**src/rtl/mem_port_arbiter.sv**
```systemverilog
// rtl/mem_port_arbiter.sv - round-robin arbiter sharing one data-memory port between core and loader
module mem_port_arbiter #(
  parameter int ADDR_W   = 16,
  parameter int DATA_W   = 16,
  parameter int READ_LAT = 1
) (
  input  logic              clk,
  input  logic              rst,
  input  logic              c_req_valid,
  output logic              c_req_ready,
  input  logic              c_req_we,
  input  logic [ADDR_W-1:0] c_req_addr,
  input  logic [DATA_W-1:0] c_req_wdata,
  output logic              c_rsp_valid,
  output logic [DATA_W-1:0] c_rsp_rdata,
  input  logic              l_req_valid,
  output logic              l_req_ready,
  input  logic              l_req_we,
  input  logic [ADDR_W-1:0] l_req_addr,
  input  logic [DATA_W-1:0] l_req_wdata,
  output logic              l_rsp_valid,
  output logic [DATA_W-1:0] l_rsp_rdata,
  output logic              mem_en,
  output logic              mem_we,
  output logic [ADDR_W-1:0] mem_addr,
  output logic [DATA_W-1:0] mem_wdata,
  input  logic [DATA_W-1:0] mem_rdata,
  output logic              busy
);

  localparam int CW = (READ_LAT > 1) ? $clog2(READ_LAT) : 1;

  typedef enum logic [1:0] {IDLE, ACCESS, WAIT, RESP} state_t;

  state_t        state;
  logic          rr_ptr;   // 0 = core next in line, 1 = loader next in line
  logic          owner;    // 0 = core, 1 = loader
  logic [CW-1:0] cnt;
  logic          grant_l;
  logic          accept_c;
  logic          accept_l;

  assign grant_l     = l_req_valid & (~c_req_valid | rr_ptr);
  assign c_req_ready = (state == IDLE) & ~rst & c_req_valid & ~grant_l;
  assign l_req_ready = (state == IDLE) & ~rst & grant_l;
  assign accept_c    = c_req_valid & c_req_ready;
  assign accept_l    = l_req_valid & l_req_ready;
  assign busy        = (state != IDLE);

  always_ff @(posedge clk) begin
    if (rst) begin
      state       <= IDLE;
      rr_ptr      <= 1'b0;
      owner       <= 1'b0;
      cnt         <= '0;
      mem_en      <= 1'b0;
      mem_we      <= 1'b0;
      mem_addr    <= '0;
      mem_wdata   <= '0;
      c_rsp_valid <= 1'b0;
      l_rsp_valid <= 1'b0;
      c_rsp_rdata <= '0;
      l_rsp_rdata <= '0;
    end else begin
      mem_en      <= 1'b0;
      mem_we      <= 1'b0;
      mem_addr    <= '0;
      mem_wdata   <= '0;
      c_rsp_valid <= 1'b0;
      l_rsp_valid <= 1'b0;
      case (state)
        IDLE: begin
          if (accept_c | accept_l) begin
            owner     <= accept_l;
            rr_ptr    <= ~accept_l;
            mem_en    <= 1'b1;
            mem_we    <= accept_l ? l_req_we    : c_req_we;
            mem_addr  <= accept_l ? l_req_addr  : c_req_addr;
            mem_wdata <= accept_l ? l_req_wdata : c_req_wdata;
            state     <= ACCESS;
          end
        end
        ACCESS: begin
          // mem_we still holds the latched request type during ACCESS
          if (mem_we) begin
            if (owner) begin
              l_rsp_valid <= 1'b1;
              l_rsp_rdata <= '0;
            end else begin
              c_rsp_valid <= 1'b1;
              c_rsp_rdata <= '0;
            end
            state <= RESP;
          end else begin
            cnt   <= CW'(READ_LAT - 1);
            state <= WAIT;
          end
        end
        WAIT: begin
          if (cnt == '0) begin
            if (owner) begin
              l_rsp_valid <= 1'b1;
              l_rsp_rdata <= mem_rdata;
            end else begin
              c_rsp_valid <= 1'b1;
              c_rsp_rdata <= mem_rdata;
            end
            state <= RESP;
          end else begin
            cnt <= cnt - CW'(1);
          end
        end
        default: state <= IDLE;
      endcase
    end
  end

endmodule

```
**config.mk**
```make
export PLATFORM = ihp-sg13g2
export DESIGN_NAME = mem_port_arbiter
export DESIGN_NICKNAME = d
export VERILOG_FILES = /design/src/rtl/mem_port_arbiter.sv
export SDC_FILE = /design/constraint.sdc
export NUM_CORES = 1
export LEC_CHECK = 0
export BUFFER_PORTS_ARGS = -buffer_cell sg13g2_buf_2
export CAP_MARGIN = 10
export CORE_ASPECT_RATIO = 1.1
export CORE_MARGIN = 35
export CORE_UTILIZATION = 35
export DETAILED_ROUTE_END_ITERATION = 10
export PLACE_DENSITY = 0.63
export SETUP_SLACK_MARGIN = 0.2
export SLEW_MARGIN = 20
export SYNTH_ARGS = -nofsm -noshare
export SYNTH_HDL_FRONTEND = slang
export SYNTH_SLANG_ARGS = --single-unit
```
**constraint.sdc**
```tcl
create_clock -name clk -period 1.13 [get_ports clk]
set_clock_uncertainty 0.15 [all_clocks]
set_input_delay 0.0565 -clock clk [delete_from_list [all_inputs] [get_ports clk]]
set_output_delay 0.0565 -clock clk [all_outputs]
set_load 0.005 [all_outputs]
```
## After elaboration in Yosys (flattened, before gate mapping)

Cells that the tools add are included.

- Bits in registers: 73
- Bits of input ports: 86
- Word-level logic and storage cells: 77

- $add $sub $neg: 1
- Equal/unequal tests: 10
- Muxes and demuxes: 29
- Bitwise logic cells: 15
- Reductions and logical operators: 10

Operators with widths:

| operator | number |
|---|---|
| $mux 16 | 10 |
| $pmux 16 s2 | 2 |
| $ne 2x2->1 const B | 7 |
| $mux 1 | 11 |
| $reduce_and 5->1 | 2 |
| $and 1x1->1 | 7 |
| $not 1->1 | 6 |
| $pmux 1 s2 | 3 |
| $pmux 2 s3 | 1 |
| $reduce_and 2->1 | 3 |
| $mux 2 | 2 |
| $reduce_bool 2->1 | 2 |
| $reduce_or 3->1 | 1 |
| $eq 2x1->1 const B | 1 |
| $eq 2x2->1 const B | 1 |
| $logic_not 2->1 | 1 |
| $ne 2x1->1 const B | 1 |
| $or 1x1->1 | 2 |
| $reduce_or 2->1 | 1 |
| $sub 1x1->1 const B | 1 |

## Logic depth before layout (Yosys ltp)

Gate-level depths: netlist of the first run.

- Word-level depth: 9
- Gate-level depth with buffers: 6

## Least setup slack after synthesis of the first run

No wires, ideal clock.

- Path kind: reg-to-reg
- From: reg state[1]
- To: reg rr_ptr
- Library setup time: 0.120 ns
- Data arrival time: 0.720 ns
- Required time: 0.860 ns
- Path slack: 0.140 ns
- Cell stages (with the launch flop): 4
- Path through: dfrbpq_1 > nor3_2 > nand3_1 > a21o_1

- Cells in the longest elaborated chain, start to end: 7

RTL lines:

| element | line | source |
|---|---|---|
| start: declaration | 35 | `state_t state;` |
| start signal: assignment | 52 | `state <= IDLE;` |
| start signal: assignment | 80 | `state <= ACCESS;` |
| start signal: assignment | 93 | `state <= RESP;` |
| $logic_not 2->1 * | 44, 45, 71 |  |
| $and 1x1->1 | 44, 45 |  |
| $and 1x1->1 (2 in series) | 44 | `assign c_req_ready = (state == IDLE) & ~rst & c_req_valid & ~grant_l;` |
| $and 1x1->1 | 46 | `assign accept_c = c_req_valid & c_req_ready;` |
| $or 1x1->1 | 73 | `if (accept_c \| accept_l) begin` |
| $reduce_and 2->1 (no source line) | -- |  |
| end signal: assignment | 75 | `rr_ptr <= ~accept_l;` |
| end: declaration | 36 | `logic rr_ptr;` |

Every way passes the cells marked *; elsewhere a longest branch is shown, timed or not.
A chain may end at the register's enable or synchronous reset.

## Worst setup path after layout of the first run

- From: reg state[1]
- To: out c_req_ready

- Cells in the longest elaborated chain, start to end: 4

RTL lines:

| element | line | source |
|---|---|---|
| $logic_not 2->1 | 44 |  |
| $and 1x1->1 (3 in series) | 44 |  |
| end: declaration | 10 | `output logic c_req_ready,` |

No other way between the ends.

==> results of run 1 <==
final cells by class:
class / instances / area [µm²] / area share
repair buffers: 337 / 4020 / 0.360
tie cells: 72 / 523 / 0.0467
inverters: 7 / 45.4 / 0.00405
clock inverters: 8 / 43.5 / 0.00389
flip-flops and latches: 72 / 3530 / 0.316
multi-input cells: 249 / 2580 / 0.231
clock buffers: 24 / 443 / 0.0396
registers in the layout, summed over array words and instances, names as in the netlist:
register and cells:
c_rsp_rdata 16, c_rsp_valid 1, l_rsp_rdata 16, l_rsp_valid 1, mem_addr 16, mem_en 1
mem_wdata 16, mem_we 1, owner 1, rr_ptr 1, state 2
metrics by stage:
stage	setup TNS [ns]	setup WS (ns)	utilization	area [µm²]	power (mW)
2_1_floorplan	0	0.161	-	6870	4.09
6_report	-0.101	-0.0556	0.644	11200	6.75
5_1_grt	-2.12	-0.130	0.644	11200	6.98
4_1_cts	-0.125	-0.0573	0.636	11000	6.73
3_5_place_dp	0	0.0269	0.487	8470	4.49
3_3_place_gp	0	0.0808	0.487	8470	4.47
cell families (layout without fill, tap and decap cells):
group / after synthesis / after routing / share of synthesized area
other cells: 1 / 72 / 0.00115
compound gates: 70 / 70 / 0.101
flops: 72 / 72 / 0.558
buf+inv: 49 / 376 / 0.0622
simple gates: 179 / 179 / 0.278
synthesized netlist by cell type, drive strengths merged:
master and n:
a21o 1, a21oi 33, and2 2, and3 1, buf 42, dfrbpq 72, inv 7, nand2 2
nand2b 3, nand3 111, nand3b 17, nand4 35, nor2 1, nor2b 3, nor3 2, o21ai 36
or2 2, tiehi 1
where the power goes:
group / internal [mW] / switching [mW] / total, mW
clock: 1.16 / 0.735 / 1.89
combinational: 0.617 / 0.505 / 1.12
sequential: 3.67 / 0.0614 / 3.74
total: 5.45 / 1.30 / 6.75
timing repair:
item,4_1_cts,5_1_grt
setup buffers,24,2
hold buffers,86,2
endpoints found under the setup margin,72,75
endpoints found under the hold margin,71,10
pin swaps,30,16
resized for setup,86,15
worst min path at each step:
stage	start	end	slack, ns	depth (start not counted)
4_1_cts	rst	state[1]	-0.28	2
3_5_place_dp	rst	state[1]	0.08	2
6_report	rst	state[1]	-0.24	2
2_1_floorplan	rst	state[1]	-0.04	1
3_3_place_gp	rst	state[1]	0.08	2
5_1_grt	rst	state[1]	-0.28	2
worst max-delay path, cell delays in order, from the launching register on:
cell	delay, ns
sg13g2_dfrbpq_2	0.19
sg13g2_nor3_2	0.12
sg13g2_buf_1	0.11
sg13g2_and3_1	0.14
sg13g2_buf_2	0.09
placed cells by master (no fill, tap or decap), drive strengths merged:
cell type,count
a21o,1
a21oi,33
and2,2
and3,1
buf,273
dfrbpq,72
dlygate4sd3,88
inv,15
nand2,2
nand2b,3
nand3,111
nand3b,17
nand4,35
nor2,1
nor2b,3
nor3,2
o21ai,36
or2,2
tiehi,72
metal layers:
| layer | GRT usage | wire length [µm] | part of all wire | up-vias |
|---|---|---|---|---|
| Metal3 | 0.101 | 9340 | 0.40 | 171 |
| Metal4 | 0.00992 | 1430 | 0.061 | 0 |
| Metal2 | 0.184 | 12700 | 0.54 | 1988 |
| Metal1 | - | - | - | 2137 |
| Metal5 | 0 | 0 | 0 | - |
==> results.md, run 1 <==
* Flops & latches, synth at around 70
* Number of instances in the synthesized netlist at 371
* Final Worst Setup Slack at -0.0556 ns
* Global-route wire length before repair at around 33000 µm
* Ratio of routed vias to standard cells at about 5.6
* Peak ir drop on the vdd network at 10200 µV
* Std-Cell Rows at 36
* Crit path arrival time at ~0.98 ns
* Minimum clock period at around 1.2 ns
* Pwr/cell area at 603 nW/µm²
* Worst reg2reg startpoint: state[1]
* Fraction of post-synthesis cell area in the top cell type by area at 0.558
* Detail-routed net length per standard cell at between 30 and 40 µm
* Gp weighted congestion at 0.613
* Post-synthesis instance area at 6320 µm²
* Number of design-rule violations left by the first detailed-router iteration at around 370
* Clock slew at reported path FFs at ~0.03 ns
* Leakage component of the power at ~490 nW
* Minimum setup slack among reg-to-reg paths at around 0.01 ns
* Violations in the final reports: hold timing, fanout limit, setup timing
* Fraction of layout cells with a size suffix above 1 at 0.347
* Sequential element share of the synthesized area at 0.558
* Startpoint of the most critical setup path: state[1]
* Count of cells along the worst register-to-register path at 7
* Total of endpoints with negative setup slack in the final report at 2
* CTS H-Tree Depth at 4
* Number of well-tap cells placed at 0
* Yosys synthesis warning count at 1
* Total wirelength of the detailed-routed design at around 23000 µm
* Total number of vias at around 4300
* Pins over their fanout limit at 1
* Count of final hold-check violations at 7
* Achievable Freq at between 800 and 900 MHz
* Synth area leaders: sg13g2_dfrbpq_1, sg13g2_nand3_1, sg13g2_nand4_1
* Via count of the first global-routing pass at about 4200
* Width of the die at ~200 µm
* Count of unique library cells instantiated by Yosys at 22
* RSZ-0062 raised after global routing: true
* Initial standard-cell utilization of the core at 0.364
* Detailed-routing iteration count for the pre-antenna-repair pass at 4
* Outcome: finished with violations
* Floorplan core area at around 17000 µm²
* CTS Buffer Depth at 2
* Total DRC errors in the routed layout at 0
* Count of buffers from port buffering at ~160
* IO Pins at around 160
* CTS sink count at roughly 70
* CP startpoint kind: flop
* Clock root buffer: sg13g2_buf_4
* Height of the chip at roughly 210 µm
* Crit Path Category: flop to output pin
* Number of nets in the finished design at 842
* Antenna violation net count after detailed routing at 0
* Biggest fanout along the worst timing path at 3
* RR Endpoint: mem_wdata[10]
* Fill cell count at 834
* Cell taking the most area after synthesis: sg13g2_dfrbpq_1
* Number of violations of the max-capacitance limit at 0
* Clock buffer count from CTS at 17
* Endpoint class of the critical path: output pin
* Transition time at the pin with the least slew margin at ~0.20 ns
* Data required, critical path at slightly above 0.9 ns
* Mean instance size in the synthesized netlist at approximately 17 µm²
* Clock tree from TritonCTS: done
* Area enclosed by the die boundary at about 42000 µm²
* Worst-case headroom to the max-slew limit at 0.919
* Pin count of the biggest net entering global routing at 17
* Area Growth Syn to Fin at 77.0%
* Worst setup path endpoint: c_req_ready
* Number of antenna diodes at 0
* Hold Slack at -0.244 ns
* Number of slew-limit violations in the final report at 0
* Sum of net half-perimeters after detailed placement at between 15000 and 20000 µm
* Congestion Overflow GR at 0
* Share of the cycle needed by the critical path after routing at 1.05
* Number of antenna violations at the first check in global routing at 0
* Worst skew pair latency at 0.33 ns
* Tot GR Track Use at 0.0714
* Min-delay worst type: primary input to flop
* Final instance count without filler cells at around 770
* Number of placed instances with taps included at just over 600
Note: power is estimated with default switching activity, not from simulation.
==> run 2, diff against run 1 <==
- BUFFER_PORTS_ARGS: -buffer_cell sg13g2_buf_2 -> -buffer_cell sg13g2_buf_1
- clock period: 1.13 -> 1.3 ns (I/O delays scaled with it)
==> results.md, run 2 (synthesis results as in run 1) <==
* Gp weighted congestion at 0.599 (-2.3%)
* Switching share of total power at 0.189 (-0.00390)
* Clock tree from TritonCTS: done
* Congestion Overflow GR at 0 (unchanged)
* Std-Cell Rows at 36 (unchanged)
* Total DRC errors in the routed layout at 0 (unchanged)
* Number of design-rule violations left by the first detailed-router iteration at 369 (-0.54%)
* Transition time at the pin with the least slew margin at 0.197 ns (-0.00621 ns)
* Worst reg2reg startpoint: state[0]
* Most frequent standard cell in the layout excluding fill and tap cells: sg13g2_buf_1
* Worst skew pair latency at 0.34 ns (about the same)
* Detail-routed net length per standard cell at 29.6 µm (-2.9%)
* Count of buffers from port buffering at 156 (unchanged)
* Height of the chip at 211 µm (unchanged)
* Clock root buffer: sg13g2_buf_4
* Global-route wire length before repair at 32000 µm (-1.9%)
* CTS sink count at 72 (unchanged)
* Switching pwr at 1.06 mW (-18%)
* Sum of negative setup slack at 0 ns (+0.101 ns)
* Leakage component of the power at 510 nW (+4.0%)
* Total of endpoints with negative setup slack in the final report at 0 (-2)
* Comb power frac at 0.146 (-0.020)
* Crit path arrival time at 0.94 ns (-0.04 ns)
* Total non-filler cell area in the finished layout at 10500 µm² (-6.1%)
* Total wirelength of the detailed-routed design at 22500 µm (-3.8%)
* Detailed-routing iteration count for the pre-antenna-repair pass at 4 (unchanged)
* Number of violations of the max-capacitance limit at 0 (unchanged)
* Antenna violation net count after detailed routing at 0 (unchanged)
* Share of the cycle needed by the critical path after routing at 0.892
* Post-route Metal2 wirelength at 11800 µm (-6.7%)
* CTS H-Tree Depth at 4 (unchanged)
* Pwr/cell area at 535 nW/µm² (-11%)
* CP startpoint kind: primary input
* Area Growth Syn to Fin at 66.2%
* Number of well-tap cells placed at 0 (unchanged)
* Tot GR Track Use at 0.0698 (-0.00159)
* IO Pins at 157 (unchanged)
* CTS Buffer Depth at 2 (unchanged)
* Pins over their fanout limit at 1 (unchanged)
* Fraction of layout cells with a size suffix above 1 at 0.0879 (-0.259)
* Biggest fanout along the worst timing path at 3 (unchanged)
* P_int at 4.56 mW (-16%)
* Min-delay worst type: primary input to flop
* Peak ir drop on the vdd network at 8060 µV (-21%)
* Worst Hold Endpoint: mem_wdata[0]
* Relative contribution of the clock network to total power at 0.278 (-0.002)
* Worst-case headroom to the max-slew limit at 0.921 (+0.00248)
* Number of stages on the worst hold path at 5 (+3)
* Count of cells along the worst register-to-register path at 8 (+1)
* Clock buffer count from CTS at 17 (unchanged)
* Minimum setup slack among reg-to-reg paths at 0.15 ns (+0.14 ns)
* Initial standard-cell utilization of the core at 0.364 (unchanged)
* Top library cells by usage in the layout, fill and taps aside: sg13g2_buf_1, sg13g2_nand3_1, sg13g2_dlygate4sd3_1, sg13g2_tiehi, sg13g2_dfrbpq_1
* Outcome: finished with violations
* Number of antenna diodes at 0 (unchanged)
* Width of the die at 198 µm (unchanged)
* Endpoint class of the critical path: output pin
* Data required, critical path at 1.09 ns (+0.17 ns)
* Area enclosed by the die boundary at 41800 µm² (unchanged)
* Crit Path Category: primary input to output pin
* Number of nets in the finished design at 842 (unchanged)
* RR Endpoint: c_rsp_rdata[14]
* Pin count of the biggest net entering global routing at 17 (unchanged)
* Count of final hold-check violations at 0 (-7)
* Dpl cell area at 8160 µm² (-3.6%)
* Metal3 layer wire length in the routed design at 9530 µm (+2.0%)
* Total length of routed Metal4 wires at 1190 µm (-17%)
* Minimum clock period at ~1.2 ns
* RSZ-0062 raised after global routing: true
* Clock slew at reported path FFs at 0.03 ns (about the same)
* Sum of net half-perimeters after detailed placement at 16300 µm (-2.5%)
* Total number of vias at 4244 (-1.2%)
* Number of antenna violations at the first check in global routing at 0 (unchanged)
* Achievable Freq at between 800 and 900 MHz
* Number of slew-limit violations in the final report at 0 (unchanged)
* Proportion of power drawn by flip-flops and latches at 0.576 (+0.023)
* Floorplan core area at 17400 µm² (unchanged)
* Ratio of routed vias to standard cells at 5.57 (-0.30%)
* Via count of the first global-routing pass at 4112 (-1.8%)
* Violations in the final reports: fanout limit
* Worst Min Path Start: c_req_valid
[run 2: critical path, cell delays in order]
cell,delay (ns)
sg13g2_buf_1,0.06
sg13g2_dlygate4sd3_1,0.41
sg13g2_nor3_2,0.15
sg13g2_nand3_1,0.13
sg13g2_inv_1,0.05
sg13g2_buf_2,0.09
[run 2: power by group through the flow]
stage / registers [mW] / logic, mW / clock network (mW)
floorplan: 3.27 / 0.284 / 0
global placement: 3.27 / 0.557 / 0
detailed placement: 3.27 / 0.566 / 0
CTS: 3.24 / 0.749 / 1.60
global route: 3.25 / 0.895 / 1.69
finish: 3.24 / 0.822 / 1.56
[run 2: metrics by stage]
step | setup WS (ns) | instances | hold WS [ns] | util | power [mW]
after CTS | 0.139 | 743 | 0.00772 | 0.584 | 5.59
after global routing | 0.0665 | 762 | 0.0517 | 0.605 | 5.83
final | 0.141 | 762 | 0.0254 | 0.605 | 5.63
after floorplan | 0.310 | 442 | -0.0323 | - | 3.55
after detailed placement | 0.0788 | 619 | 0.0903 | 0.470 | 3.84
after global placement | 0.141 | 619 | 0.0904 | 0.470 | 3.82
[run 2: how the worst max path moves through the flow]
| stage | startpoint | end | slack, ns | cells past startpoint |
|---|---|---|---|---|
| floorplan | state[1] | rr_ptr | 0.31 | 3 |
| global placement | state[1] | mem_wdata[11] | 0.14 | 5 |
| detailed placement | state[1] | mem_addr[1] | 0.08 | 5 |
| CTS | state[0] | l_req_ready | 0.14 | 4 |
| global route | state[0] | l_req_ready | 0.07 | 4 |
| finish | rst | l_req_ready | 0.14 | 6 |
[run 2: cell type report]
type	count	area, µm²
clock inverters	8	43.5
tie cells	72	523
flip-flops and latches	72	3530
multi-input cells	249	2410
repair buffers	337	3580
inverters	7	38.1
fillers	900	6860
clock buffers	17	392
[run 2: what timing repair did]
item / 4_1_cts / 5_1_grt
pin swaps: 3 / 52
gates resized for setup: 11 / 42
setup buffers: 11 / 19
hold buffers: 88 / 0
endpoints found under the setup margin: 63 / 59
hold endpoints to repair: 71 / 0
gates cloned: 0 / 0
[run 2: per-layer routing]
metal / part of all wire / up-vias / GRT usage
Metal4: 0.053 / 2 / 0.00589
Metal2: 0.52 / 1955 / 0.178
Metal1: - / 2130 / -
Metal5: 0.00044 / - / 0
Metal3: 0.42 / 157 / 0.103
==> run 3, diff against run 2 <==
- BUFFER_PORTS_ARGS: -buffer_cell sg13g2_buf_1 -> default
- DONT_BUFFER_PORTS: default -> 1
- PLACE_DENSITY: 0.63 -> 0.53
==> results.md, run 3 (synthesis results as in run 1) <==
* Outcome: finished with violations
* Violations in the final reports: hold timing, fanout limit
* Antenna violation net count after detailed routing at 0 (unchanged)
* Global-route wire length before repair at 28700 µm (-10%)
* Count of buffers from port buffering at 0 (-100%)
* Metal3 layer wire length in the routed design at 8690 µm (-8.8%)
* Total number of vias at 3647 (-14%)
* Worst skew pair latency at 0.34 ns (about the same)
* CTS sink count at 72 (unchanged)
* Detailed-routing iteration count for the pre-antenna-repair pass at 4 (unchanged)
* Pins over their fanout limit at 1 (unchanged)
* Number of slew-limit violations in the final report at 0 (unchanged)
* Crit Path Category: flop to flop
* Detail-routed net length per standard cell at 34.6 µm (+17%)
* Most frequent standard cell in the layout excluding fill and tap cells: sg13g2_nand3_1
* Gp weighted congestion at 0.572 (-4.4%)
* Top library cells by usage in the layout, fill and taps aside: sg13g2_nand3_1, sg13g2_dlygate4sd3_1, sg13g2_tiehi, sg13g2_dfrbpq_1, sg13g2_buf_1
* Number of antenna diodes at 0 (unchanged)
* Endpoint class of the critical path: flop
* Count of cells along the worst register-to-register path at 8 (unchanged)
* Final Worst Setup Slack at 0.149 ns (+0.00783 ns)
* Peak ir drop on the vdd network at 21400 µV (+170%)
* Ratio of routed vias to standard cells at 6.07 (+9.0%)
* Tot GR Track Use at 0.0647 (-0.00513)
* Clock root buffer: sg13g2_buf_4
* Std-Cell Rows at 36 (unchanged)
* Number of violations of the max-capacitance limit at 0 (unchanged)
* CP startpoint kind: flop
* Floorplan core area at 17400 µm² (unchanged)
* Total DRC errors in the routed layout at 0 (unchanged)
* Transition time at the pin with the least slew margin at 0.194 ns (-0.00313 ns)
* Share of the cycle needed by the critical path after routing at 0.886 (-0.00603)
* Data required, critical path at 1.35 ns (+0.26 ns)
* Achievable Freq at 869 MHz (+0.68%)
* Total non-filler cell area in the finished layout at 9340 µm² (-11%)
* Hold Slack at -0.307 ns (-0.332 ns)
* RSZ-0062 raised after global routing: true
* Cts-stage hold buffer count at 88 (unchanged)
* Number of stages on the worst hold path at 2 (-3)
* Min-delay worst type: primary input to flop
* Sum of net half-perimeters after detailed placement at 14900 µm (-8.3%)
* Number of well-tap cells placed at 0 (unchanged)
* Initial standard-cell utilization of the core at 0.364 (unchanged)
* CTS H-Tree Depth at 4 (unchanged)
* Clock slew at reported path FFs at 0.03 ns (about the same)
* Post-place setup slack at 0.0980 ns (+0.0192 ns)
* IO Pins at 157 (unchanged)
* Dpl cell area at 6990 µm² (-14%)
* Pin count of the biggest net entering global routing at 36 (+19)
* Number of antenna violations at the first check in global routing at 0 (unchanged)
* Clock tree from TritonCTS: done
* Height of the chip at 211 µm (unchanged)
* Number of nets in the finished design at 681 (-19%)
* Number of design-rule violations left by the first detailed-router iteration at 352 (-4.6%)
* Crit path arrival time at 1.20 ns (+0.26 ns)
* Area Growth Syn to Fin at 47.6%
* CTS Buffer Depth at 2 (unchanged)
* Sum of negative setup slack at 0 ns (unchanged)
* Worst-case headroom to the max-slew limit at 0.923 (+0.00125)
* Clock buffer count from CTS at 17 (unchanged)
* Count of final hold-check violations at 37 (+37)
* Width of the die at 198 µm (unchanged)
* Fraction of layout cells with a size suffix above 1 at 0.116 (+0.0285)
* Leakage component of the power at 578 nW (+14%)
* Minimum clock period at 1.15 ns (-0.00783 ns)
* Pwr/cell area at 590 nW/µm² (+10%)
* Area enclosed by the die boundary at 41800 µm² (unchanged)
* Congestion Overflow GR at 0 (unchanged)
* Total length of routed Metal4 wires at 772 µm (-35%)
* Post-route Metal2 wirelength at 11300 µm (-4.5%)
* Via count of the first global-routing pass at 3361 (-18%)
* Total of endpoints with negative setup slack in the final report at 0 (unchanged)
* Biggest fanout along the worst timing path at 5 (+2)
* Total wirelength of the detailed-routed design at 20800 µm (-7.8%)
* Minimum setup slack among reg-to-reg paths at 0.15 ns (about the same)
## run 3: changes by cell type in the layout (fill, tap and decap cells not counted), moves of 2 or more
cell,previous run,this run
sg13g2_buf_1,206,44
sg13g2_buf_4,5,15
sg13g2_buf_2,26,18
sg13g2_buf_16,2,0
## run 3: through the flow
step	instances	power (mW)	util
finish	601	5.51	0.537
floorplan	442	3.55	-
global route	601	5.74	0.537
CTS	594	5.51	0.523
global placement	461	3.69	0.402
detailed placement	461	3.70	0.402
## run 3: layout make-up
class | count | area, µm²
multi-input combinational | 249 | 2400
sequential | 72 | 3530
fill | 926 | 8040
clock inverter | 8 | 43.5
timing repair buffer | 176 | 2410
clock buffer | 17 | 392
tie | 72 | 523
inverter | 7 | 39.9
## run 3: critical path, cell delays in order (launching register included)
cell             delay, ns
sg13g2_dfrbpq_2       0.20
sg13g2_nor3_2         0.15
sg13g2_buf_1          0.11
sg13g2_buf_1          0.07
sg13g2_buf_1          0.06
sg13g2_buf_1          0.06
sg13g2_buf_1          0.06
sg13g2_nand4_1        0.08
sg13g2_o21ai_1        0.07
## run 3: final timing paths
check | startpoint | end
min | l_req_valid | mem_wdata[3]
max | state[0] | mem_we
max reg2reg | state[0] | mem_we
min reg2reg | l_rsp_rdata[6] | l_rsp_rdata[6]
## run 3: timing repair
item                                   in CTS  in global routing
setup endpoints to repair                  63                 66
setup buffers                              20                  7
pin swaps                                   4                 16
resized for setup                          15                 41
endpoints found under the hold margin      72                 37
gates cloned                                0                  0
## run 3: power breakdown
| part | total, mW | internal, mW | switching, mW |
|---|---|---|---|
| Clock | 1.57 | 0.946 | 0.619 |
| Sequential | 3.28 | 3.19 | 0.0893 |
| Combinational | 0.664 | 0.360 | 0.304 |
## run 3: per-layer routing
| layer | share of wire | track usage | up-vias |
|---|---|---|---|
| Metal5 | 0.0016 | 0 | - |
| Metal3 | 0.42 | 0.0946 | 139 |
| Metal2 | 0.54 | 0.170 | 1698 |
| Metal1 | - | - | 1806 |
| Metal4 | 0.037 | 0.00217 | 4 |
